The PDK used here is ASAP7 with modified .lib files: the timing, capacitance and power values were changed, while the .lef, .gds and wire RC files are unchanged. All results below are for the modified .lib, and differ from what the original PDK gives.

[src/rtl/bsg_nonsynth_latency_sampler.sv]
// bsg_nonsynth_latency_sampler
//
// Measures request-to-response latency, in cycles, for an in-order stream.
// Every accepted request records the current value of a free-running cycle
// counter in a small circular queue. Every response retires the oldest
// request. One cycle after the response, the block emits one valid/value
// sample. The sample is the elapsed time, coarsened by a right shift and
// then saturated to the sample width.
//
// Ports:
//   clk_i        clock
//   reset_n_i    asynchronous active-low reset
//   clear_i      synchronous flush of queue and sticky flags (wins over req/resp)
//   req_v_i      a request is issued this cycle
//   resp_v_i     the oldest outstanding request completes this cycle
//   v_o          registered sample valid (one cycle after a successful dequeue)
//   val_o        registered latency sample; holds while v_o is low
//   count_o      number of outstanding requests
//   full_o       count_o == els_p
//   drop_o       sticky: a request arrived while the queue was full
//   underflow_o  sticky: a response arrived while the queue was empty
module bsg_nonsynth_latency_sampler #(
  parameter int els_p         = 8,
  parameter int stamp_width_p = 16,
  parameter int shift_p       = 0,
  parameter int val_width_p   = 4
) (
  input  logic                         clk_i,
  input  logic                         reset_n_i,
  input  logic                         clear_i,
  input  logic                         req_v_i,
  input  logic                         resp_v_i,
  output logic                         v_o,
  output logic [val_width_p-1:0]       val_o,
  output logic [$clog2(els_p+1)-1:0]   count_o,
  output logic                         full_o,
  output logic                         drop_o,
  output logic                         underflow_o
);

  localparam int ptr_w = $clog2(els_p);
  localparam int cnt_w = $clog2(els_p + 1);
  // Compare in a width that holds both the coarsened latency and the
  // saturation limit. This keeps saturation correct whichever width is larger.
  localparam int cmp_w = ((stamp_width_p > val_width_p) ? stamp_width_p : val_width_p) + 1;
  localparam logic [cnt_w-1:0] els_lp = cnt_w'(els_p);
  localparam logic [cmp_w-1:0] sat_lp = cmp_w'({val_width_p{1'b1}});

  logic [stamp_width_p-1:0] now_r;
  logic [stamp_width_p-1:0] stamp_mem [els_p];
  logic [ptr_w-1:0]         rd_ptr_r;
  logic [ptr_w-1:0]         wr_ptr_r;
  logic [cnt_w-1:0]         count_r;

  logic                     empty;
  logic                     full;
  logic                     deq;
  logic                     enq;
  logic [stamp_width_p-1:0] raw;
  logic [cmp_w-1:0]         coarse;
  logic [val_width_p-1:0]   sample;

  // Full and empty come from the occupancy count, because equal pointers
  // are ambiguous. A dequeue frees a slot in the same cycle, so a full
  // queue still accepts a request that comes with a response. There is
  // no bypass: an empty queue never answers a response in the same cycle.
  always_comb begin
    empty  = (count_r == '0);
    full   = (count_r == els_lp);
    deq    = resp_v_i && !clear_i && !empty;
    enq    = req_v_i && !clear_i && (!full || deq);
    raw    = now_r - stamp_mem[rd_ptr_r];
    coarse = cmp_w'(raw >> shift_p);
    sample = (coarse > sat_lp) ? '1 : coarse[val_width_p-1:0];
  end

  // The free-running timestamp counter wraps naturally. clear_i does not
  // affect it.
  always_ff @(posedge clk_i or negedge reset_n_i) begin
    if (!reset_n_i) begin
      now_r <= '0;
    end else begin
      now_r <= now_r + stamp_width_p'(1);
    end
  end

  // Stamp storage needs no reset. Reset and clear both empty the queue,
  // so stale entries are never read.
  always_ff @(posedge clk_i) begin
    if (enq) begin
      stamp_mem[wr_ptr_r] <= now_r;
    end
  end

  // Queue bookkeeping, sample output and sticky error flags.
  always_ff @(posedge clk_i or negedge reset_n_i) begin
    if (!reset_n_i) begin
      rd_ptr_r    <= '0;
      wr_ptr_r    <= '0;
      count_r     <= '0;
      v_o         <= 1'b0;
      val_o       <= '0;
      drop_o      <= 1'b0;
      underflow_o <= 1'b0;
    end else if (clear_i) begin
      rd_ptr_r    <= '0;
      wr_ptr_r    <= '0;
      count_r     <= '0;
      v_o         <= 1'b0;
      drop_o      <= 1'b0;
      underflow_o <= 1'b0;
    end else begin
      v_o <= deq;
      if (deq) begin
        val_o    <= sample;
        rd_ptr_r <= rd_ptr_r + ptr_w'(1);
      end
      if (enq) begin
        wr_ptr_r <= wr_ptr_r + ptr_w'(1);
      end
      case ({enq, deq})
        2'b10:   count_r <= count_r + cnt_w'(1);
        2'b01:   count_r <= count_r - cnt_w'(1);
        default: count_r <= count_r;
      endcase
      if (req_v_i && full && !deq) begin
        drop_o <= 1'b1;
      end
      if (resp_v_i && empty) begin
        underflow_o <= 1'b1;
      end
    end
  end

  assign count_o = count_r;
  assign full_o  = full;

  // Occupancy can never exceed the queue depth.
  assert property (@(posedge clk_i) disable iff (!reset_n_i) count_r <= els_lp);

endmodule

[config.mk]
export PLATFORM = asap7
export DESIGN_NAME = bsg_nonsynth_latency_sampler
export DESIGN_NICKNAME = d
export VERILOG_FILES = /design/src/rtl/bsg_nonsynth_latency_sampler.sv
export SDC_FILE = /design/constraint.sdc
export NUM_CORES = 1
export LEC_CHECK = 0
export ABC_AREA = 1
export BC_NLDM_LIB_FILES = /design/modified/asap7sc7p5t_AO_RVT_FF_nldm_211120.lib /design/modified/asap7sc7p5t_INVBUF_RVT_FF_nldm_220122.lib /design/modified/asap7sc7p5t_OA_RVT_FF_nldm_211120.lib /design/modified/asap7sc7p5t_SIMPLE_RVT_FF_nldm_211120.lib /design/modified/asap7sc7p5t_SEQ_RVT_FF_nldm_220123.lib
export BUFFER_PORTS_ARGS = -buffer_cell BUFx4_ASAP7_75t_R
export CELL_PAD_IN_SITES_DETAIL_PLACEMENT = 0
export CELL_PAD_IN_SITES_GLOBAL_PLACEMENT = 1
export CORE_MARGIN = 2
export CORE_UTILIZATION = 44
export CORNER = BC
export DETAILED_ROUTE_END_ITERATION = 6
export GPL_TIMING_DRIVEN = 1
export HOLD_SLACK_MARGIN = 10.0
export PLACE_DENSITY_LB_ADDON = 0.1
export SLEW_MARGIN = 20
export SYNTH_ARGS = -nofsm -noshare
export SYNTH_HDL_FRONTEND = slang
export SYNTH_SLANG_ARGS = --single-unit
[constraint.sdc]
# times in ps, capacitances in fF
create_clock -name clk_i -period 1485 [get_ports clk_i]
set_input_delay 148.5 -clock clk_i [delete_from_list [all_inputs] [get_ports clk_i]]
set_output_delay 148.5 -clock clk_i [all_outputs]
set_load 2 [all_outputs]
[asap7_excerpts/config.mk]
# Excerpt of asap7/config.mk
# The design's config.mk overrides what is set with ?=.
export DONT_USE_CELLS          = *x1p*_ASAP7* *xp*_ASAP7*
export DONT_USE_CELLS          += SDF* ICG*
export IO_PLACER_H             ?= M4
export IO_PLACER_V             ?= M5
export PLACE_DENSITY ?= 0.60
export MIN_ROUTING_LAYER       ?= M2
export MIN_CLK_ROUTING_LAYER   ?= M4
export MAX_ROUTING_LAYER       ?= M7
[asap7_excerpts/tech.lef]
# Excerpt of asap7/lef/asap7_tech_1x_201209.lef
LAYER M1
  TYPE ROUTING ;
  DIRECTION VERTICAL ;
  PITCH 0.036 ;
  WIDTH 0.018 ;
END M1
LAYER M2
  TYPE ROUTING ;
  DIRECTION HORIZONTAL ;
  WIDTH 0.018 ;
  PITCH 0.045 0.036 ;
END M2
LAYER M3
  TYPE ROUTING ;
  DIRECTION VERTICAL ;
  PITCH 0.036 ;
  WIDTH 0.018 ;
END M3
LAYER M4
  TYPE ROUTING ;
  DIRECTION HORIZONTAL ;
  PITCH 0.048 ;
  WIDTH 0.024 ;
END M4
LAYER M5
  TYPE ROUTING ;
  DIRECTION VERTICAL ;
  PITCH 0.048 ;
  WIDTH 0.024 ;
END M5
LAYER M6
  TYPE ROUTING ;
  DIRECTION HORIZONTAL ;
  PITCH 0.064 ;
  WIDTH 0.032 ;
END M6
LAYER M7
  TYPE ROUTING ;
  DIRECTION VERTICAL ;
  PITCH 0.064 ;
  WIDTH 0.032 ;
  TYPE ROUTING ;
  DIRECTION VERTICAL ;
END M7
# Excerpt of asap7/lef/asap7sc7p5t_28_R_1x_220121a.lef
SITE asap7sc7p5t
  CLASS CORE ;
  SIZE 0.054 BY 0.270 ;
END asap7sc7p5t
[asap7_excerpts/setRC.tcl]
# Excerpt of asap7/setRC.tcl
# kohm/um and fF/um, for estimates until the routed wires are extracted.
set_layer_rc -layer M2 -resistance 4.62311E-02 -capacitance 1.84542E-01
set_layer_rc -layer M3 -resistance 3.63251E-02 -capacitance 1.53955E-01
set_layer_rc -layer M4 -resistance 2.03083E-02 -capacitance 1.89434E-01
set_layer_rc -layer M5 -resistance 1.93005E-02 -capacitance 1.71593E-01
set_layer_rc -layer M6 -resistance 1.18619E-02 -capacitance 1.76146E-01
set_layer_rc -layer M7 -resistance 1.25311E-02 -capacitance 1.47030E-01
set_wire_rc -signal -resistance 3.23151E-02 -capacitance 1.73323E-01
set_wire_rc -clock -resistance 5.13971E-02 -capacitance 1.44549E-01
[asap7_excerpts/modified/cells.lib]
/* modified .lib: these are not the original PDK's values */
/* An excerpt, not the whole library; the values are the modified ones that the flow read. Cells:
   for some kinds of gate, the type with the most total area after synthesis (run 1). Some cells of
   the worst setup path after layout (run 1) are included. Delay tables are given for some arcs of
   that path, cut to the rows and columns near its slews and loads. Of an arc's conditions, only
   those that set its delay on the path are kept. The other tables are samples, cut to their first
   index points. All files have the units and conditions of the first. Everything else is left out.
   */
/* /design/modified/asap7sc7p5t_AO_RVT_FF_nldm_211120.lib (modified) */
library (asap7sc7p5t_AO_RVT_FF_nldm_211120) {
  delay_model : table_lookup;
  capacitive_load_unit (1,ff);
  leakage_power_unit : "1pW";
  time_unit : "1ps";
  voltage_unit : "1V";
  nom_voltage : 0.77;
  lu_table_template (delay_template_7x7_x1) {
    variable_1 : input_net_transition;
    variable_2 : total_output_net_capacitance;
  }
  power_lut_template (power_template_7x7_x1) {
    variable_1 : input_transition_time;
    variable_2 : total_output_net_capacitance;
  }
  cell (AOI21x1_ASAP7_75t_R) {
    area : 0.11664;
    leakage_power () {
      value : 81.6005;
    }
    pin (Y) {
      direction : output;
      function : "(!A1 * !B) + (!A2 * !B)";
      timing () {
        related_pin : "A2";
        timing_sense : negative_unate;
        timing_type : combinational;
        cell_fall (delay_template_7x7_x1) {
          index_1 ("10, 20, 40, 80");
          index_2 ("1.44, 2.88, 5.76, 11.52");
          values ( \
            "11.3217, 15.2322, 22.9138, 38.1818", \
            "13.3624, 17.6995, 25.6254, 40.9107", \
            "16.334, 21.3768, 30.3537, 46.0584", \
            "20.0641, 26.5258, 37.2514, 55.5643" \
          );
        }
      }
      internal_power () {
        related_pin : "B";
        when : "(!A1 * !A2)";
        rise_power (power_template_7x7_x1) {
          index_1 ("5, 10");
          index_2 ("0.36, 0.72");
          values ( \
            "0.480704, 0.487781", \
            "0.472614, 0.476541" \
          );
        }
      }
    }
    pin (A1) {
      direction : input;
      capacitance : 0.929842;
      rise_capacitance : 0.91746;
      fall_capacitance : 0.929842;
    }
    pin (A2) {
      direction : input;
      capacitance : 0.817327;
      rise_capacitance : 0.81663;
      fall_capacitance : 0.817327;
    }
    pin (B) {
      direction : input;
      capacitance : 0.931215;
      rise_capacitance : 0.931215;
      fall_capacitance : 0.929347;
    }
  }
}
/* /design/modified/asap7sc7p5t_INVBUF_RVT_FF_nldm_220122.lib (modified) */
library (asap7sc7p5t_INVBUF_RVT_FF_nldm_211120) {
  lu_table_template (delay_template_7x7_x1) {
    variable_1 : input_net_transition;
    variable_2 : total_output_net_capacitance;
  }
  cell (BUFx2_ASAP7_75t_R) {
    area : 0.0729;
    leakage_power () {
      value : 54.7965;
    }
    pin (Y) {
      direction : output;
      function : "A";
    }
    pin (A) {
      direction : input;
      capacitance : 0.461634;
      rise_capacitance : 0.461634;
      fall_capacitance : 0.461365;
    }
  }
  cell (BUFx3_ASAP7_75t_R) {
    area : 0.08748;
    pin (Y) {
      direction : output;
      function : "A";
      timing () {
        related_pin : "A";
        timing_sense : positive_unate;
        timing_type : combinational;
        cell_fall (delay_template_7x7_x1) {
          index_1 ("40, 80");
          index_2 ("11.52, 23.04, 46.08, 92.16");
          values ( \
            "36.5041, 47.2725, 68.389, 110.479", \
            "44.6243, 55.4755, 76.6405, 118.588" \
          );
        }
      }
    }
    pin (A) {
      direction : input;
      capacitance : 0.55481;
      rise_capacitance : 0.554693;
      fall_capacitance : 0.55481;
    }
  }
  cell (INVx1_ASAP7_75t_R) {
    area : 0.04374;
    leakage_power () {
      value : 41.4226;
    }
    pin (Y) {
      direction : output;
      function : "!A";
      timing () {
        related_pin : "A";
        timing_sense : negative_unate;
        timing_type : combinational;
        cell_fall (delay_template_7x7_x1) {
          index_1 ("80, 160");
          index_2 ("0.72, 1.44, 2.88");
          values ( \
            "14.2755, 20.3257, 29.5458", \
            "17.2739, 25.344, 37.7154" \
          );
        }
      }
    }
    pin (A) {
      direction : input;
      capacitance : 0.478601;
      rise_capacitance : 0.478575;
      fall_capacitance : 0.478601;
    }
  }
}
/* /design/modified/asap7sc7p5t_OA_RVT_FF_nldm_211120.lib (modified) */
library (asap7sc7p5t_OA_RVT_FF_nldm_211120) {
  lu_table_template (delay_template_7x7_x1) {
    variable_1 : input_net_transition;
    variable_2 : total_output_net_capacitance;
  }
  cell (OAI21x1_ASAP7_75t_R) {
    area : 0.11664;
    leakage_power () {
      value : 89.7431;
    }
    pin (Y) {
      direction : output;
      function : "(!A1 * !A2) + (!B)";
      timing () {
        related_pin : "A2";
        timing_sense : negative_unate;
        timing_type : combinational;
        cell_fall (delay_template_7x7_x1) {
          index_1 ("40, 80");
          index_2 ("2.88, 5.76");
          values ( \
            "25.077, 35.3817", \
            "30.9334, 43.5037" \
          );
        }
      }
    }
    pin (A1) {
      direction : input;
      capacitance : 0.817879;
      rise_capacitance : 0.817879;
      fall_capacitance : 0.808447;
    }
    pin (A2) {
      direction : input;
      capacitance : 0.712087;
      rise_capacitance : 0.711223;
      fall_capacitance : 0.712087;
    }
    pin (B) {
      direction : input;
      capacitance : 0.910067;
      rise_capacitance : 0.909658;
      fall_capacitance : 0.910067;
    }
  }
}
/* /design/modified/asap7sc7p5t_SIMPLE_RVT_FF_nldm_211120.lib (modified) */
library (asap7sc7p5t_SIMPLE_RVT_FF_nldm_250407) {
  lu_table_template (delay_template_7x7) {
    variable_1 : input_net_transition;
    variable_2 : total_output_net_capacitance;
  }
  power_lut_template (power_template_7x7) {
    variable_1 : input_transition_time;
    variable_2 : total_output_net_capacitance;
  }
  cell (AND3x1_ASAP7_75t_R) {
    area : 0.08748;
    cell_leakage_power : 41.9135;
    leakage_power () {
      value : 41.9135;
    }
    pin (Y) {
      direction : output;
      function : "(A * B * C)";
      timing () {
        related_pin : "A";
        timing_sense : positive_unate;
        timing_type : combinational;
        cell_rise (delay_template_7x7) {
          index_1 ("5, 10, 20");
          index_2 ("0.72, 1.44, 2.88");
          values ( \
            "23.8913, 27.7742, 34.4045", \
            "25.7959, 29.6573, 36.2773", \
            "29.5714, 33.453, 40.094" \
          );
        }
      }
    }
    pin (A) {
      direction : input;
      capacitance : 0.555324;
      rise_capacitance : 0.554559;
      fall_capacitance : 0.555324;
    }
    pin (B) {
      direction : input;
      capacitance : 0.52058;
      rise_capacitance : 0.52058;
      fall_capacitance : 0.511085;
    }
    pin (C) {
      direction : input;
      capacitance : 0.548604;
      rise_capacitance : 0.548604;
      fall_capacitance : 0.538456;
    }
  }
  cell (FAx1_ASAP7_75t_R) {
    area : 0.20412;
    cell_leakage_power : 82.8951;
    leakage_power () {
      value : 82.8951;
    }
    pin (CON) {
      direction : output;
      function : "(!A * !B) + (!A * !CI) + (!B * !CI)";
      timing () {
        related_pin : "CI";
        timing_sense : negative_unate;
        timing_type : combinational;
        when : "(!A * B)";
        cell_rise (delay_template_7x7) {
          index_1 ("40, 80");
          index_2 ("1.44, 2.88");
          values ( \
            "51.3701, 66.3319", \
            "66.6968, 86.0614" \
          );
        }
      }
    }
    pin (SN) {
      direction : output;
      function : "(A * B * !CI) + (A * !B * CI) + (!A * B * CI) + (!A * !B * !CI)";
    }
    pin (A) {
      direction : input;
      capacitance : 1.94112;
      rise_capacitance : 1.94112;
      fall_capacitance : 1.93933;
    }
    pin (B) {
      direction : input;
      capacitance : 2.12988;
      rise_capacitance : 2.12677;
      fall_capacitance : 2.12988;
    }
    pin (CI) {
      direction : input;
      capacitance : 1.56873;
      rise_capacitance : 1.56659;
      fall_capacitance : 1.56873;
    }
  }
  cell (NAND2x1_ASAP7_75t_R) {
    area : 0.08748;
    cell_leakage_power : 48.9253;
    leakage_power () {
      value : 48.9253;
    }
    pin (Y) {
      direction : output;
      function : "(!A) + (!B)";
      timing () {
        related_pin : "A";
        timing_sense : negative_unate;
        timing_type : combinational;
        cell_rise (delay_template_7x7) {
          index_1 ("5, 10, 20");
          index_2 ("0.72, 1.44, 2.88");
          values ( \
            "12.0202, 15.1237, 21.1564", \
            "14.5607, 17.6827, 23.7565", \
            "19.0562, 22.7709, 29.0842" \
          );
        }
      }
      internal_power () {
        related_pin : "B";
        rise_power (power_template_7x7) {
          index_1 ("5, 10");
          index_2 ("0.72, 1.44");
          values ( \
            "0.455826, 0.498365", \
            "0.41574, 0.452647" \
          );
        }
      }
    }
    pin (A) {
      direction : input;
      capacitance : 0.701337;
      rise_capacitance : 0.701337;
      fall_capacitance : 0.679451;
    }
    pin (B) {
      direction : input;
      capacitance : 0.702357;
      rise_capacitance : 0.701311;
      fall_capacitance : 0.702357;
    }
  }
  cell (NOR2x1_ASAP7_75t_R) {
    area : 0.08748;
    cell_leakage_power : 27.5237;
    leakage_power () {
      value : 27.5237;
    }
    pin (Y) {
      direction : output;
      function : "(!A * !B)";
    }
    pin (A) {
      direction : input;
      capacitance : 0.740819;
      rise_capacitance : 0.71587;
      fall_capacitance : 0.740819;
    }
    pin (B) {
      direction : input;
      capacitance : 0.750849;
      rise_capacitance : 0.750849;
      fall_capacitance : 0.749516;
    }
  }
  cell (NOR3x2_ASAP7_75t_R) {
    area : 0.2916;
    pin (Y) {
      direction : output;
      function : "(!A * !B * !C)";
      timing () {
        related_pin : "A";
        timing_sense : negative_unate;
        timing_type : combinational;
        cell_fall (delay_template_7x7) {
          index_1 ("20, 40");
          index_2 ("2.88, 5.76");
          values ( \
            "20.5671, 27.1997", \
            "25.9782, 34.5789" \
          );
        }
      }
    }
    pin (A) {
      direction : input;
      capacitance : 1.97232;
      rise_capacitance : 1.97232;
      fall_capacitance : 1.96517;
    }
    pin (B) {
      direction : input;
      capacitance : 1.9281;
      rise_capacitance : 1.86068;
      fall_capacitance : 1.9281;
    }
    pin (C) {
      direction : input;
      capacitance : 1.78968;
      rise_capacitance : 1.71695;
      fall_capacitance : 1.78968;
    }
  }
  cell (OR3x1_ASAP7_75t_R) {
    area : 0.08748;
    cell_leakage_power : 52.4208;
    leakage_power () {
      value : 52.4208;
    }
    pin (Y) {
      direction : output;
      function : "(A) + (B) + (C)";
      timing () {
        related_pin : "A";
        timing_sense : positive_unate;
        timing_type : combinational;
        cell_rise (delay_template_7x7) {
          index_1 ("5, 10");
          index_2 ("0.72, 1.44, 2.88");
          values ( \
            "11.7829, 14.238, 18.8396", \
            "13.4428, 15.901, 20.5115" \
          );
        }
      }
    }
    pin (A) {
      direction : input;
      capacitance : 0.457587;
      rise_capacitance : 0.457587;
      fall_capacitance : 0.456727;
    }
    pin (B) {
      direction : input;
      capacitance : 0.429231;
      rise_capacitance : 0.421022;
      fall_capacitance : 0.429231;
    }
    pin (C) {
      direction : input;
      capacitance : 0.452388;
      rise_capacitance : 0.443214;
      fall_capacitance : 0.452388;
    }
  }
  cell (TIEHIx1_ASAP7_75t_R) {
    area : 0.04374;
    cell_leakage_power : 0.527556;
    leakage_power () {
      value : 0.527556;
    }
    pin (H) {
      direction : output;
      function : "1";
    }
  }
  cell (XOR2x2_ASAP7_75t_R) {
    area : 0.16038;
    cell_leakage_power : 137.216;
    leakage_power () {
      value : 137.216;
    }
    pin (Y) {
      direction : output;
      function : "(A * !B) + (!A * B)";
      timing () {
        related_pin : "A";
        timing_sense : non_unate;
        timing_type : combinational;
        cell_fall (delay_template_7x7) {
          index_1 ("10, 20, 40, 80");
          index_2 ("1.44, 2.88");
          values ( \
            "31.0354, 34.9758", \
            "35.9102, 39.8297", \
            "44.1572, 48.1976", \
            "55.8225, 60.0357" \
          );
        }
      }
    }
    pin (A) {
      direction : input;
      capacitance : 0.677162;
      rise_capacitance : 0.624729;
      fall_capacitance : 0.677162;
    }
    pin (B) {
      direction : input;
      capacitance : 0.735583;
      rise_capacitance : 0.735583;
      fall_capacitance : 0.731136;
    }
  }
}
/* /design/modified/asap7sc7p5t_SEQ_RVT_FF_nldm_220123.lib (modified) */
library (asap7sc7p5t_SEQ_RVT_FF_nldm_220123) {
  lu_table_template (delay_template_7x7) {
    variable_1 : input_net_transition;
    variable_2 : total_output_net_capacitance;
  }
  power_lut_template (passive_power_template_7x1) {
    variable_1 : input_transition_time;
  }
  cell (DFFASRHQNx1_ASAP7_75t_R) {
    area : 0.37908;
    pin (QN) {
      direction : output;
      function : "IQN";
      timing () {
        related_pin : "CLK";
        timing_sense : non_unate;
        timing_type : rising_edge;
        cell_fall (delay_template_7x7) {
          index_1 ("10, 20");
          index_2 ("1.44, 2.88, 5.76");
          values ( \
            "75.5602, 86.9301, 104.265", \
            "80.593, 91.9784, 109.314" \
          );
        }
      }
    }
    pin (CLK) {
      direction : input;
      capacitance : 0.488057;
      rise_capacitance : 0.488057;
      fall_capacitance : 0.487869;
    }
    pin (D) {
      direction : input;
      capacitance : 0.604726;
      rise_capacitance : 0.604726;
      fall_capacitance : 0.601896;
    }
    pin (RESETN) {
      direction : input;
      capacitance : 0.778822;
      rise_capacitance : 0.778822;
      fall_capacitance : 0.776294;
    }
    pin (SETN) {
      direction : input;
      capacitance : 1.12953;
      rise_capacitance : 1.12725;
      fall_capacitance : 1.12953;
    }
    ff (IQN,IQNN) {
      clear : "!SETN";
      clocked_on : "CLK";
      next_state : "!D";
      preset : "!RESETN";
    }
  }
  cell (DFFHQNx1_ASAP7_75t_R) {
    area : 0.2916;
    leakage_power () {
      value : 102.475;
    }
    pin (QN) {
      direction : output;
      function : "IQN";
    }
    pin (CLK) {
      direction : input;
      capacitance : 0.50635;
      rise_capacitance : 0.501926;
      fall_capacitance : 0.50635;
      internal_power () {
        when : "(!D * !QN)";
        fall_power (passive_power_template_7x1) {
          index_1 ("5, 10");
          values ( \
            "1.24089, 1.23088" \
          );
        }
      }
    }
    pin (D) {
      direction : input;
      capacitance : 0.602709;
      rise_capacitance : 0.602709;
      fall_capacitance : 0.600678;
    }
    ff (IQN,IQNN) {
      clocked_on : "CLK";
      next_state : "!D";
    }
  }
}
(results with the modified .lib)
# ---- The excerpt's cells in the synthesized netlist (run 1)
# cell n area_um2
set synth_cells_by_type {}
lappend synth_cells_by_type {DFFHQNx1 128 37.325}
lappend synth_cells_by_type {NAND2x1 231 20.208}
lappend synth_cells_by_type {AOI21x1 162 18.896}
lappend synth_cells_by_type {NOR2x1 169 14.784}
lappend synth_cells_by_type {DFFASRHQNx1 33 12.510}
lappend synth_cells_by_type {INVx1 192 8.398}
lappend synth_cells_by_type {OAI21x1 51 5.949}
lappend synth_cells_by_type {BUFx2 76 5.540}
lappend synth_cells_by_type {XOR2x2 23 3.689}
lappend synth_cells_by_type {BUFx3 12 1.050}
lappend synth_cells_by_type {AND3x1 10 0.875}
lappend synth_cells_by_type {FAx1 3 0.612}
lappend synth_cells_by_type {OR3x1 5 0.437}
lappend synth_cells_by_type {NOR3x2 1 0.292}
lappend synth_cells_by_type {TIEHIx1 1 0.044}
lappend synth_cells_by_type {{other types (19)} 233 25.238}
lappend synth_cells_by_type {{all cells} 1330 155.846}

# ---- Worst setup path after layout (run 1), arc by arc
# Extracted parasitics: loads include the wires, and delays are computed at the effective capacitance, not at the whole load.
dict set report layout_path_start {
  kind {register to register}
  launch_clock_arrival_ps 71.7
}
# cell arc edges input_wire_delay_ps input_slew_ps load_cap_fF arc_delay_ps out_arrival_ps
set layout_path_arcs {}
lappend layout_path_arcs {DFFASRHQNx1 {CLK -> QN} {rise -> fall} 0.0 15.5 4.76 100.8 172.5}
lappend layout_path_arcs {BUFx3 {A -> Y} {fall -> fall} 0.1 68.2 37.82 50.8 223.4}
lappend layout_path_arcs {NOR2x2 {B -> Y} {fall -> rise} 29.5 123.6 28.56 117.9 370.7}
lappend layout_path_arcs {AOI22x1 {B2 -> Y} {rise -> fall} 13.4 186.8 0.94 32.9 417.0}
lappend layout_path_arcs {AOI21x1 {A2 -> Y} {fall -> rise} 0.1 49.7 1.27 21.6 438.6}
lappend layout_path_arcs {OAI21x1 {A2 -> Y} {rise -> fall} 0.1 43.1 3.20 26.5 465.3}
lappend layout_path_arcs {FAx1 {CI -> CON} {fall -> rise} 0.5 65.3 1.49 61.7 527.4}
lappend layout_path_arcs {INVx1 {A -> Y} {rise -> fall} 0.1 82.6 0.96 16.4 543.9}
lappend layout_path_arcs {OAI21x1 {B -> Y} {fall -> rise} 0.0 23.0 2.14 17.3 561.3}
lappend layout_path_arcs {AOI21x1 {A2 -> Y} {rise -> fall} 0.1 38.0 4.18 24.8 586.2}
lappend layout_path_arcs {AOI21x1 {A2 -> Y} {fall -> rise} 0.4 36.2 2.16 23.3 609.9}
lappend layout_path_arcs {XOR2x2 {A -> Y} {rise -> fall} 0.1 29.2 0.69 37.6 647.6}
lappend layout_path_arcs {NAND2x1 {A -> Y} {fall -> rise} 0.0 10.8 0.79 15.2 662.9}
lappend layout_path_arcs {NOR2x1 {A -> Y} {rise -> fall} 0.1 16.4 1.44 19.4 682.3}
lappend layout_path_arcs {NAND2x2 {A -> Y} {fall -> rise} 0.1 21.4 2.05 21.0 703.4}
lappend layout_path_arcs {NOR3x2 {A -> Y} {rise -> fall} 0.1 22.1 4.37 24.2 727.7}
lappend layout_path_arcs {AOI21x1 {A2 -> Y} {fall -> rise} 1.3 39.4 0.82 17.9 746.9}
dict set report layout_path_end {
  arrival_time_ps 747.0
  t_required_ps 1531.6
  slack_ps 784.6
}

(results with the modified .lib)
==> summary.md, run 1 <==
| Metric | Value |
|---|---|
| Outcome | `complete, no violations` |
| Slew Viols, Final | `0` |
| Setup WS pre-CTS | `809 ps` |
| Synth top area share | `0.239` |
| Die Span X | `22.8 µm` |
| Final WS setup | `785 ps` |
| Yosys cell types | `34` |
| CTS resizes | `0` |
| Seq/Total Area, Yosys | `0.320` |
| Max Clk Rate | `1430 MHz` |
| Fill cells | `1894` |
| Asr flop ratio synth | `0.205` |
| Seq cells post-synth | `161` |
| CP Capture Type | `register` |
| M2 Use GR | `0.174` |
| Placer Congestion | `0.567` |
| Routed WL | `3.13 mm` |
| Finish-stage setup viols | `0` |
| GRT Total Usage | `0.0732` |
| DP Wirelength | `2.08 mm` |
| Post-DRT Antenna Nets | `0` |
| Site row count | `69` |
| Drt pass-1 iters | `3` |
| Worst skew pair latency | `74 ps` |
| Crit Reg-Reg Startpoint | `rd_ptr_r[1]$_DFFE_PN0P_` |
| Total power | `854 µW` |
| I/O pins | `17` |
| R2r worst-path depth | `16` |
| R2R Setup Slk | `785 ps` |
| Die ar. | `521 µm²` |
| Total of max-cap violations | `0` |
| Layer with the highest usage | `M2` |
| Startpoint types | `register` |
| R2r endpoint | `val_o[0]$_DFFE_PN0P_` |
| CTS Buf Count | `17` |
| Yosys warns | `1` |
| Area leader, netlist | `DFFHQNx1` |
| Hold crit path type | `in2async` |
| Cell internal pwr | `621 µW` |
| Leak | `81.1 nW` |
| Syn Inst Count | `1330` |
| Final Hold Fails | `0` |
| Worst-margin pin slew | `197 ps` |
| Starting DRT DRC Count | `214` |
| Comb power frac | `0.377` |
| Synth top area cells | `DFFHQNx1 (24%), NAND2x1 (13%), AOI21x1 (12%)` |
| Clock sinks | `161` |
| Hold Buf Count CTS | `0` |
| Largest net degree at the start of global routing | `53` |
| Core ar. | `349 µm²` |
| Starting Density | `0.446` |
| Post-Syn Area | `156 µm²` |
| Via count | `10000` |
| Sequential share of power | `0.392` |
| Root Buffer | `BUFx4` |
| Setup bufs post-CTS | `0` |
| PwrDens | `5250 mW/mm²` |
| Setup TNS | `0 ps` |
| CP arrival | `747 ps` |
| Drt wl/cell | `2.14 µm` |
| Clock slew at reported path FFs | `15 ps` |
| RSZ-0062 raised after global routing | `false` |
| CTS tree | `done` |
| Top FF cell, synth | `DFFHQNx1` |
| CTS max path bufs | `2` |
| Data required time of the worst path | `1532 ps` |
| Post-route DRC | `0` |
| Critical path endpoint | `val_o[0]$_DFFE_PN0P_` |
| Grt M4 use | `0.0157` |
| Syn avg cell area | `0.117 µm²` |
| Critical path startpoint | `rd_ptr_r[1]$_DFFE_PN0P_` |
| Commonest cells post-synth | `NAND2x1 (231), INVx1 (192), NOR2x1 (169), AOI21x1 (162), DFFHQNx1 (128)` |
| PortBufs | `16` |
| Layout net count | `1318` |
| # H-tree levels | `4` |
| Via/cell ratio | `6.87` |
| CP max FO | `40` |
| Max Clock Skew | `5.11 ps` |
| Global-route wire length before repair | `4.90 mm` |
| Total congestion overflow | `0` |
| Final Cycle Share | `0.472` |
| WS Path Type | `reg2reg` |
| Vias in the first global route | `9227` |
| Clock power share | `0.232` |
| Maximum vdd drop | `1.37 mV` |
| Layout cell share with drive strength beyond 1 | `0.101` |
| Sw power | `233 µW` |
| Die Y | `22.8 µm` |
| Final worst path period need | `700 ps` |
| Relative slew slack | `0.384` |
| Area grow syn2layout | `4.44%` |
| Ant diodes | `0` |
| Most common cell in the netlist | `NAND2x1` |
| GR Util M3 | `0.150` |
| Net Sw Frac | `0.272` |
[per-stage QoR]
stage | utilization | cells | cell area, µm² | hold slack (ps)
final | 0.466 | 1461 | 163 | 66.4
after global placement | 0.447 | 1429 | 156 | 70.2
after detailed placement | 0.447 | 1429 | 156 | 70.6
after floorplan | - | 1362 | 157 | 68.1
after CTS | 0.466 | 1461 | 163 | 66.3
after global routing | 0.466 | 1461 | 163 | 62.1
[kinds of logic (layout without fill, tap and decap cells)]
| family | count (synthesis) | in the layout | share of synthesized area |
|---|---|---|---|
| and+or+nand+nor | 470 | 470 | 0.286 |
| AOI/OAI and AO/OA | 375 | 375 | 0.257 |
| buffers and inverters | 295 | 256 | 0.108 |
| DFF | 161 | 161 | 0.320 |
| xor gates and xnor gates | 25 | 25 | 0.0258 |
| adders and majority gates | 3 | 3 | 0.00393 |
| other | 1 | 33 | 0.000281 |
[registers in the layout, summed over array words and instances (netlist names)]
signal       flops
count_o          4
drop_o           1
now_r           16
rd_ptr_r         3
stamp_mem      128
underflow_o      1
v_o              1
val_o            4
wr_ptr_r         3
[worst min path at each step]
stage | startpoint | endpoint | slack, ps
2_1_floorplan | count_o[1]$_DFFE_PN0P_ | count_o[1]$_DFFE_PN0P_ | 68
3_3_place_gp | stamp_mem[7][12]$_DFFE_PP_ | stamp_mem[7][12]$_DFFE_PP_ | 70
3_5_place_dp | stamp_mem[5][12]$_DFFE_PP_ | stamp_mem[5][12]$_DFFE_PP_ | 71
4_1_cts | reset_n_i | now_r[3]$_DFF_PN0_ | 66
5_1_grt | reset_n_i | now_r[3]$_DFF_PN0_ | 62
6_report | reset_n_i | now_r[3]$_DFF_PN0_ | 66
[layer usage]
metal	up-vias	wire length, µm
M1	4061	-
M7	-	0
M3	294	1550
M4	45	134
M2	5640	1410
M6	0	0
M5	0	38
[power groups by stage]
stage | combinational, mW | clock (mW) | sequential (mW)
2_1_floorplan | 0.305 | 0 | 0.343
3_3_place_gp | 0.322 | 0 | 0.344
3_5_place_dp | 0.322 | 0 | 0.344
4_1_cts | 0.323 | 0.200 | 0.335
5_1_grt | 0.339 | 0.206 | 0.335
6_report | 0.322 | 0.198 | 0.334
[worst max-delay path, cell delays in order, from the launching register on]
cell	delay (ps)
DFFASRHQNx1	101
BUFx3	51
NOR2x2	118
AOI22x1	33
AOI21x1	22
OAI21x1	27
FAx1	62
INVx1	16
OAI21x1	17
AOI21x1	25
AOI21x1	23
XOR2x2	38
NAND2x1	15
NOR2x1	19
NAND2x2	21
NOR3x2	24
AOI21x1	18
[cell type report]
type | instances | area (µm²) | area share
inverters | 195 | 8.68 | 0.0533
clock inverters | 12 | 2.78 | 0.0171
clock buffers | 20 | 4.08 | 0.0251
tie cells | 33 | 1.44 | 0.00887
well taps | 138 | 4.02 | 0.0247
flip-flops and latches | 161 | 49.8 | 0.306
multi-input cells | 873 | 89.2 | 0.548
repair buffers | 29 | 2.77 | 0.0170
[cell usage in the layout (no fill, tap or decap), types with 3 or more instances in the layout]
cell	instances
BUFx4	17
AOI21x1	162
NOR2x1	169
NAND3x1	33
OAI21x1	51
CKINVDCx6p67	3
NAND2x2	3
NOR2x2	10
AOI22x1	6
AO21x1	126
INVx1	192
OR3x1	5
TIEHIx1	33
OA21x2	25
DFFASRHQNx1	33
NAND2x1	231
DFFHQNx1	128
AND2x2	5
BUFx3	13
FAx1	3
XOR2x2	23
BUFx10	16
AND3x1	10
INVx3	4
No activity file was read; power rests on OpenSTA's default activity.
==> run 2: changes to the inputs <==
--- a/config.mk
+++ b/config.mk
@@ -5,7 +5,7 @@
 export SDC_FILE = /design/constraint.sdc
 export NUM_CORES = 1
 export LEC_CHECK = 0
-export ABC_AREA = 1
+export ABC_AREA = 0
 export BC_NLDM_LIB_FILES = /design/modified/asap7sc7p5t_AO_RVT_FF_nldm_211120.lib /design/modified/asap7sc7p5t_INVBUF_RVT_FF_nldm_220122.lib /design/modified/asap7sc7p5t_OA_RVT_FF_nldm_211120.lib /design/modified/asap7sc7p5t_SIMPLE_RVT_FF_nldm_211120.lib /design/modified/asap7sc7p5t_SEQ_RVT_FF_nldm_220123.lib
 export BUFFER_PORTS_ARGS = -buffer_cell BUFx4_ASAP7_75t_R
 export CELL_PAD_IN_SITES_DETAIL_PLACEMENT = 0
==> constraint.sdc (replaced) <==
# times in ps, capacitances in fF
create_clock -name clk_i -period 730 [get_ports clk_i]
set_input_delay 73 -clock clk_i [delete_from_list [all_inputs] [get_ports clk_i]]
set_output_delay 73 -clock clk_i [all_outputs]
set_load 2 [all_outputs]
(results with the modified .lib)
==> summary.md, run 2 <==
| Metric | Value |
|---|---|
| Outcome | `complete, no violations (unchanged)` |
| CTS max path bufs | `2 (unchanged)` |
| Seq/Total Area, Yosys | `0.367 (was 0.320)` |
| Routed wl M3 | `1.26 mm (was 1.55 mm)` |
| Post-DRT Antenna Nets | `0 (unchanged)` |
| Layout net count | `966 (was 1318)` |
| Slowest Stage Delay on Critical Path | `104 ps (was 118 ps)` |
| R2r worst-path depth | `13 (was 16)` |
| CP Capture Type | `register (unchanged)` |
| Synth top area share | `0.275 (was 0.239)` |
| Layout cell share with drive strength beyond 1 | `0.357 (was 0.101)` |
| Die Y | `21.6 µm (was 22.8 µm)` |
| Final Cycle Share | `0.845 (was 0.472)` |
| Global-route wire length before repair | `4.06 mm (was 4.90 mm)` |
| R2R Setup Slk | `113 ps (was 785 ps)` |
| Most frequent cells in the layout | `NAND2x1 (192), DFFHQNx1 (128), OA21x2 (122) (was NAND2x1 (231), INVx1 (192), NOR2x1 (169))` |
| # H-tree levels | `4 (unchanged)` |
| Worst-margin pin slew | `198 ps (was 197 ps)` |
| Synth top area cells | `DFFHQNx1 (27%), NAND2x1 (12%), DFFASRHQNx1 (9.2%) (was DFFHQNx1 (24%), NAND2x1 (13%), AOI21x1 (12%))` |
| Total of max-cap violations | `0 (unchanged)` |
| Total power | `1.93 mW (was 854 µW)` |
| Fill cells | `1526 (was 1894)` |
| Most common cell after layout, fill and taps aside | `NAND2x1 (unchanged)` |
| Max Clk Rate | `1620 MHz (was 1430 MHz)` |
| Final worst path period need | `617 ps (was 700 ps)` |
| Total congestion overflow | `0 (unchanged)` |
| PortBufs | `16 (unchanged)` |
| WS Path Type | `reg2reg (unchanged)` |
| Die ar. | `465 µm² (was 521 µm²)` |
| Multi-input logic area | `70.4 µm² (was 89.2 µm²)` |
| Critical path, cell by cell | `NOR2x1 > OA211x2 > AOI21x1 > AND2x2 > FAx1 > INVx1 > AO221x1 > AO31x2 > AO21x1 > XOR2x2 > OR5x1 > OR5x1 > OA22x2 (was BUFx3 > NOR2x2 > AOI22x1 > AOI21x1 > OAI21x1 > FAx1 > INVx1 > OAI21x1 > AOI21x1 > AOI21x1 > XOR2x2 > NAND2x1 > NOR2x1 > NAND2x2 > NOR3x2 > AOI21x1)` |
| Drt pass-1 iters | `4 (was 3)` |
| Placer Congestion | `0.557 (was 0.567)` |
| Slew Viols, Final | `0 (unchanged)` |
| RSZ-0062 raised after global routing | `false (unchanged)` |
| Most used cell along the critical path | `OR5x1 (was AOI21x1)` |
| Crit Reg-Reg Startpoint | `rd_ptr_r[0]$_DFFE_PN0P_ (was rd_ptr_r[1]$_DFFE_PN0P_)` |
| CTS Buf Count | `17 (unchanged)` |
| Core ar. | `302 µm² (was 349 µm²)` |
| Ant diodes | `0 (unchanged)` |
| Die Span X | `21.6 µm (was 22.8 µm)` |
| Most common cell in the netlist | `NAND2x1 (unchanged)` |
| Startpoint types | `register (unchanged)` |
| Final Hold Fails | `0 (unchanged)` |
| Slowest CP cell | `DFFASRHQNx1 (was NOR2x2)` |
| Leak | `68.1 nW (was 81.1 nW)` |
| Clock sinks | `161 (unchanged)` |
| Commonest cells post-synth | `NAND2x1 (192), BUFx2 (151), DFFHQNx1 (128), OA21x2 (122), AND2x2 (58) (was NAND2x1 (231), INVx1 (192), NOR2x1 (169), AOI21x1 (162), DFFHQNx1 (128))` |
| Top flop regs | `stamp_mem (128), now_r (16) (unchanged)` |
| Seq cells post-synth | `161 (unchanged)` |
| Yosys warns | `1 (unchanged)` |
| Cell class contributing the biggest share of worst-path delay | `compound AO/OA/AOI/OAI gates (was simple AND/OR/NAND/NOR gates)` |
| Hold crit path type | `in2async (unchanged)` |
| Vias in the first global route | `7169 (was 9227)` |
| Area leader, netlist | `DFFHQNx1 (unchanged)` |
| Routed length on M2 | `1.23 mm (was 1.41 mm)` |
| Maximum vdd drop | `3.15 mV (was 1.37 mV)` |
| PwrDens | `14200 mW/mm² (was 5250 mW/mm²)` |
| CTS tree | `done (unchanged)` |
| R2r endpoint | `val_o[2]$_DFFE_PN0P_ (was val_o[0]$_DFFE_PN0P_)` |
| Via count | `8203 (was 10000)` |
| Setup bufs post-CTS | `0 (unchanged)` |
| Area grow syn2layout | `-0.194% (was 4.44%)` |
| Finish-stage setup viols | `0 (unchanged)` |
| Largest Register | `stamp_mem (unchanged)` |
| Asr flop ratio synth | `0.205 (unchanged)` |
| DP Wirelength | `1.74 mm (was 2.08 mm)` |
| I/O pins | `17 (unchanged)` |
| Drt wl/cell | `2.44 µm (was 2.14 µm)` |
| GRT Total Usage | `0.0708 (was 0.0732)` |
| Site row count | `64 (was 69)` |
| Starting DRT DRC Count | `156 (was 214)` |
| Sequential cell area | `49.8 µm² (unchanged)` |
| Max Clock Skew | `5.18 ps (was 5.11 ps)` |
| Routed WL | `2.68 mm (was 3.13 mm)` |
| Via/cell ratio | `7.46 (was 6.87)` |
| CP arrival | `678 ps (was 747 ps)` |
| Top FF cell, synth | `DFFHQNx1 (unchanged)` |
| Root Buffer | `BUFx4 (unchanged)` |
| Worst skew pair latency | `72 ps (was 74 ps)` |
| Post-route DRC | `0 (unchanged)` |
| Yosys cell types | `43 (was 34)` |
| CP max FO | `11 (was 40)` |
| Starting Density | `0.449 (was 0.446)` |
| Buf/Inv on CP | `1 (was 2)` |
| Relative slew slack | `0.381 (was 0.384)` |
| Setup TNS | `0 ps (unchanged)` |
| Post-Syn Area | `136 µm² (was 156 µm²)` |
| Max reg flops | `128 (unchanged)` |
| Syn avg cell area | `0.129 µm² (was 0.117 µm²)` |
| Syn Inst Count | `1055 (was 1330)` |
| Largest net degree at the start of global routing | `80 (was 53)` |
| Data required time of the worst path | `791 ps (was 1532 ps)` |
| Clock slew at reported path FFs | `15 ps (about the same)` |
| WL M4 | `155 µm (was 134 µm)` |
-- run 2: changes by cell type in the layout (fill, tap and decap cells not counted), sizes merged, moves of 35 or more --
cell   before  now
INV       200   61
AND2        5   59
NOR2      179   22
NAND2     234  192
AO21      126   22
OA21       25  122
OAI21      51   16
AOI21     162   37
-- run 2: worst max-delay path by stage --
stage	from	end	depth (start not counted)
3_5_place_dp	rd_ptr_r[0]$_DFFE_PN0P_	val_o[2]$_DFFE_PN0P_	13
5_1_grt	rd_ptr_r[0]$_DFFE_PN0P_	val_o[2]$_DFFE_PN0P_	13
3_3_place_gp	rd_ptr_r[0]$_DFFE_PN0P_	val_o[2]$_DFFE_PN0P_	13
6_report	rd_ptr_r[0]$_DFFE_PN0P_	val_o[2]$_DFFE_PN0P_	13
2_1_floorplan	rd_ptr_r[2]$_DFFE_PN0P_	val_o[2]$_DFFE_PN0P_	15
4_1_cts	rd_ptr_r[0]$_DFFE_PN0P_	val_o[2]$_DFFE_PN0P_	13
-- run 2: routing by layer --
metal / part of all wire / GRT usage / vias to the layer above
M1: - / - / 3194
M5: 0.012 / 0.0134 / 0
M7: 0 / 0 / -
M2: 0.46 / 0.177 / 4686
M4: 0.058 / 0.0194 / 31
M3: 0.47 / 0.135 / 292
M6: 0 / 0 / 0
-- run 2: worst reg2reg max path: stages (launching register included) --
cell and delay, ps:
DFFASRHQNx1 104, NOR2x1 76, OA211x2 87, AOI21x1 19, AND2x2 32, FAx1 34
INVx1 19, AO221x1 31, AO31x2 29, AO21x1 22, XOR2x2 31, OR5x1 36
OR5x1 48, OA22x2 39
-- run 2: through the flow --
stage / worst slack [ps] / instance area, µm² / hold WS (ps) / utilization / cells
detailed placement: 116 / 130 / 58.7 / 0.429 / 1064
global route: 93.3 / 136 / 18.4 / 0.448 / 1099
finish: 113 / 136 / 20.2 / 0.448 / 1099
CTS: 110 / 136 / 20.3 / 0.448 / 1099
floorplan: 200 / 137 / 42.6 / - / 1087
global placement: 122 / 130 / 58.2 / 0.429 / 1064
-- run 2: cell families (layout without fill, tap and decap cells) --
family	after synthesis	after routing	share of synthesized area
adder cells (fa/ha/maj)	12	12	0.0132
XOR/XNOR	37	37	0.0438
AND/OR/NAND/NOR	359	359	0.238
flip-flops	161	161	0.367
other	1	33	0.000322
AO/OA/AOI/OAI	262	262	0.223
buffers and inverters	223	107	0.115
-- run 2: timing repair --
action | CTS | global route
hold buffers | 3 | 0
endpoints found under the hold margin | 33 | 0
gates resized for setup | 0 | 0
-- run 2: layout make-up --
type / instances / share of cell area
clock inverters: 9 / 0.00764
well taps: 128 / 0.0275
flip-flops and latches: 161 / 0.368
clock buffers: 23 / 0.0337
repair buffers: 22 / 0.0160
inverters: 53 / 0.0176
tie cells: 33 / 0.0106
multi-input cells: 670 / 0.519
-- run 2: where the power goes --
| part | internal (mW) | switching [mW] | leakage (nW) |
|---|---|---|---|
| clock | 0.279 | 0.128 | 3.53 |
| sequential | 0.759 | 0.0441 | 14.6 |
| combinational | 0.466 | 0.249 | 49.9 |
| total | 1.50 | 0.421 | 68.1 |
==> run 3: changes to the inputs <==
==> constraint.sdc (replaced) <==
# times in ps, capacitances in fF
create_clock -name clk_i -period 560 [get_ports clk_i]
set_input_delay 56 -clock clk_i [delete_from_list [all_inputs] [get_ports clk_i]]
set_output_delay 56 -clock clk_i [all_outputs]
set_load 2 [all_outputs]
(results with the modified .lib)
==> summary.md, run 3 (synthesized netlist as in run 2, its figures left out) <==
| Metric | Value |
|---|---|
| Outcome | `complete, no violations (unchanged)` |
| Data required time of the worst path | `623 ps (was 791 ps)` |
| Placer Congestion | `0.549 (was 0.557)` |
| Grt M4 use | `0.0141 (was 0.0194)` |
| Cell internal pwr | `2.03 mW (was 1.50 mW)` |
| Via count | `8275 (was 8203)` |
| Routed length on M2 | `1.23 mm (about the same)` |
| Root Buffer | `BUFx4 (unchanged)` |
| Final worst path period need | `543 ps (was 617 ps)` |
| Total congestion overflow | `0 (unchanged)` |
| Clock power share | `0.228 (was 0.211)` |
| Finish-stage setup viols | `0 (unchanged)` |
| Leak | `70.5 nW (was 68.1 nW)` |
| Final Cycle Share | `0.970 (was 0.845)` |
| Layout cell share with drive strength beyond 1 | `0.375 (was 0.357)` |
| Sequential cell area | `49.8 µm² (unchanged)` |
| Drt wl/cell | `2.42 µm (was 2.44 µm)` |
| I/O pins | `17 (unchanged)` |
| PortBufs | `16 (unchanged)` |
| Ant diodes | `0 (unchanged)` |
| CTS Buf Count | `17 (unchanged)` |
| Layout net count | `988 (was 966)` |
| Maximum vdd drop | `4.37 mV (was 3.15 mV)` |
| Worst skew pair latency | `73 ps (was 72 ps)` |
| Max Clk Rate | `1840 MHz (was 1620 MHz)` |
| Die Span X | `21.6 µm (unchanged)` |
| Max Clock Skew | `5.61 ps (was 5.18 ps)` |
| Drt pass-1 iters | `4 (unchanged)` |
| Post-DRT Antenna Nets | `0 (unchanged)` |
| CP arrival | `606 ps (was 678 ps)` |
| Max reg flops | `128 (unchanged)` |
| CTS max path bufs | `2 (unchanged)` |
| CTS tree | `done (unchanged)` |
| Multi-input logic area | `70.4 µm² (about the same)` |
| # H-tree levels | `4 (unchanged)` |
| CP max FO | `11 (unchanged)` |
| R2R Setup Slk | `17 ps (was 113 ps)` |
| Top flop regs | `stamp_mem (128), now_r (16) (unchanged)` |
| Critical path endpoint | `val_o[2]$_DFFE_PN0P_ (unchanged)` |
| DP Wirelength | `1.87 mm (was 1.74 mm)` |
| Routed wl M3 | `1.32 mm (was 1.26 mm)` |
| RSZ-0062 raised after global routing | `false (unchanged)` |
| Starting DRT DRC Count | `148 (was 156)` |
| Setup TNS | `0 ps (unchanged)` |
| Crit Reg-Reg Startpoint | `rd_ptr_r[0]$_DFFE_PN0P_ (unchanged)` |
| Global-route wire length before repair | `4.15 mm (was 4.06 mm)` |
| Most frequent cells in the layout | `NAND2x1 (192), DFFHQNx1 (128), OA21x2 (122) (unchanged)` |
| Post-route DRC | `0 (unchanged)` |
| Routed WL | `2.72 mm (was 2.68 mm)` |
| Core ar. | `302 µm² (unchanged)` |
| M2 Use GR | `0.177 (about the same)` |
| Final Hold Fails | `0 (unchanged)` |
| Via/cell ratio | `7.38 (was 7.46)` |
| Vias in the first global route | `7371 (was 7169)` |
| CP Capture Type | `register (unchanged)` |
| Hold crit path type | `in2async (unchanged)` |
| GR Util M3 | `0.143 (was 0.135)` |
| Layer with the highest usage | `M2 (unchanged)` |
| WS Path Type | `reg2reg (unchanged)` |
| PwrDens | `18600 mW/mm² (was 14200 mW/mm²)` |
| Sequential share of power | `0.404 (was 0.417)` |
| Comb power frac | `0.367 (was 0.372)` |
| Relative slew slack | `0.510 (was 0.381)` |
| Critical path startpoint | `rd_ptr_r[0]$_DFFE_PN0P_ (unchanged)` |
| WL M4 | `131 µm (was 155 µm)` |
| R2r endpoint | `val_o[2]$_DFFE_PN0P_ (unchanged)` |
| Slew Viols, Final | `0 (unchanged)` |
| Die ar. | `465 µm² (unchanged)` |
| Final core area utilization | `0.460 (was 0.448)` |
| Clock sinks | `161 (unchanged)` |
| Sw power | `559 µW (was 421 µW)` |
| Fill cells | `1536 (was 1526)` |
| Starting Density | `0.449 (unchanged)` |
| R2r worst-path depth | `14 (was 13)` |
| Largest net degree at the start of global routing | `34 (was 80)` |
| Largest Register | `stamp_mem (unchanged)` |
| Total of max-cap violations | `0 (unchanged)` |
| Clock slew at reported path FFs | `18 ps (was 15 ps)` |
| Die Y | `21.6 µm (unchanged)` |
| GRT Total Usage | `0.0722 (was 0.0708)` |
| Startpoint types | `register (unchanged)` |
| Site row count | `64 (unchanged)` |
| Net Sw Frac | `0.216 (was 0.219)` |
| Area grow syn2layout | `2.31% (was -0.194%)` |
| Most common cell after layout, fill and taps aside | `NAND2x1 (unchanged)` |
| Worst-margin pin slew | `157 ps (was 198 ps)` |
==> run 3: cell count changes in the layout (fill, tap and decap cells not counted), sizes merged <==
cell	previous run	this run
BUF	45	68
CKINVDC	1	4
INV	61	57
==> run 3: power groups by stage <==
stage                     Combinational, mW  Sequential, mW  Clock, mW
after global routing                  0.992            1.05      0.611
after global placement                0.948            1.07          0
after CTS                             0.950            1.05      0.598
after floorplan                       0.967            1.06          0
after detailed placement              0.947            1.07          0
final                                 0.950            1.05      0.591
==> run 3: through the flow <==
| stage | total power, mW | worst slack (ps) | instances | instance area, µm² | hold WS [ps] |
|---|---|---|---|---|---|
| CTS | 2.59 | 12.8 | 1120 | 139 | 18.6 |
| global route | 2.65 | 0.246 | 1121 | 139 | 19.0 |
| detailed placement | 2.02 | 18.4 | 1085 | 132 | 57.9 |
| floorplan | 2.03 | 30.1 | 1087 | 137 | 25.6 |
| finish | 2.59 | 16.7 | 1121 | 139 | 21.3 |
| global placement | 2.02 | 26.4 | 1085 | 132 | 57.3 |
==> run 3: final cells by class <==
type                       instances  share of cell area
clock buffer                      24              0.0375
clock inverter                     8              0.0122
inverter                          53              0.0172
multi-input combinational        670               0.507
sequential                       161               0.359
tap                              128              0.0269
tie                               33              0.0104
timing repair buffer              44              0.0303
==> run 3: how the worst min path moves through the flow <==
stage | cells after the start | endpoint
after floorplan | 0 | count_o[0]$_DFFE_PN0P_
after global placement | 1 | now_r[0]$_DFF_PN0_
after detailed placement | 1 | now_r[0]$_DFF_PN0_
after CTS | 4 | count_o[1]$_DFFE_PN0P_
after global routing | 3 | underflow_o$_DFFE_PN0P_
final | 3 | now_r[10]$_DFF_PN0_
==> run 3: metal layers <==
layer	share of wire	up-vias
M7	0	-
M6	0	0
M5	0.014	0
M4	0.048	30
M3	0.49	240
M2	0.45	4767
M1	-	3238
==> run 3: repair_timing <==
item / CTS / global route
setup endpoints to repair: 0 / 4
endpoints found under the hold margin: 35 / 0
gates resized for setup: 0 / 1
hold buffers: 3 / 0
setup buffers: 0 / 1
==> run 3: worst max-delay path: stages (launching register included) <==
cell         delay (ps)
DFFASRHQNx1          89
BUFx3                30
INVx2                 8
AND2x2               45
AOI21x1              26
AO21x1               32
FAx1                 39
INVx1                18
AO221x1              38
AO31x2               24
XOR2x1               28
OR4x1                32
OR5x1                38
OR5x1                48
OA22x2               37
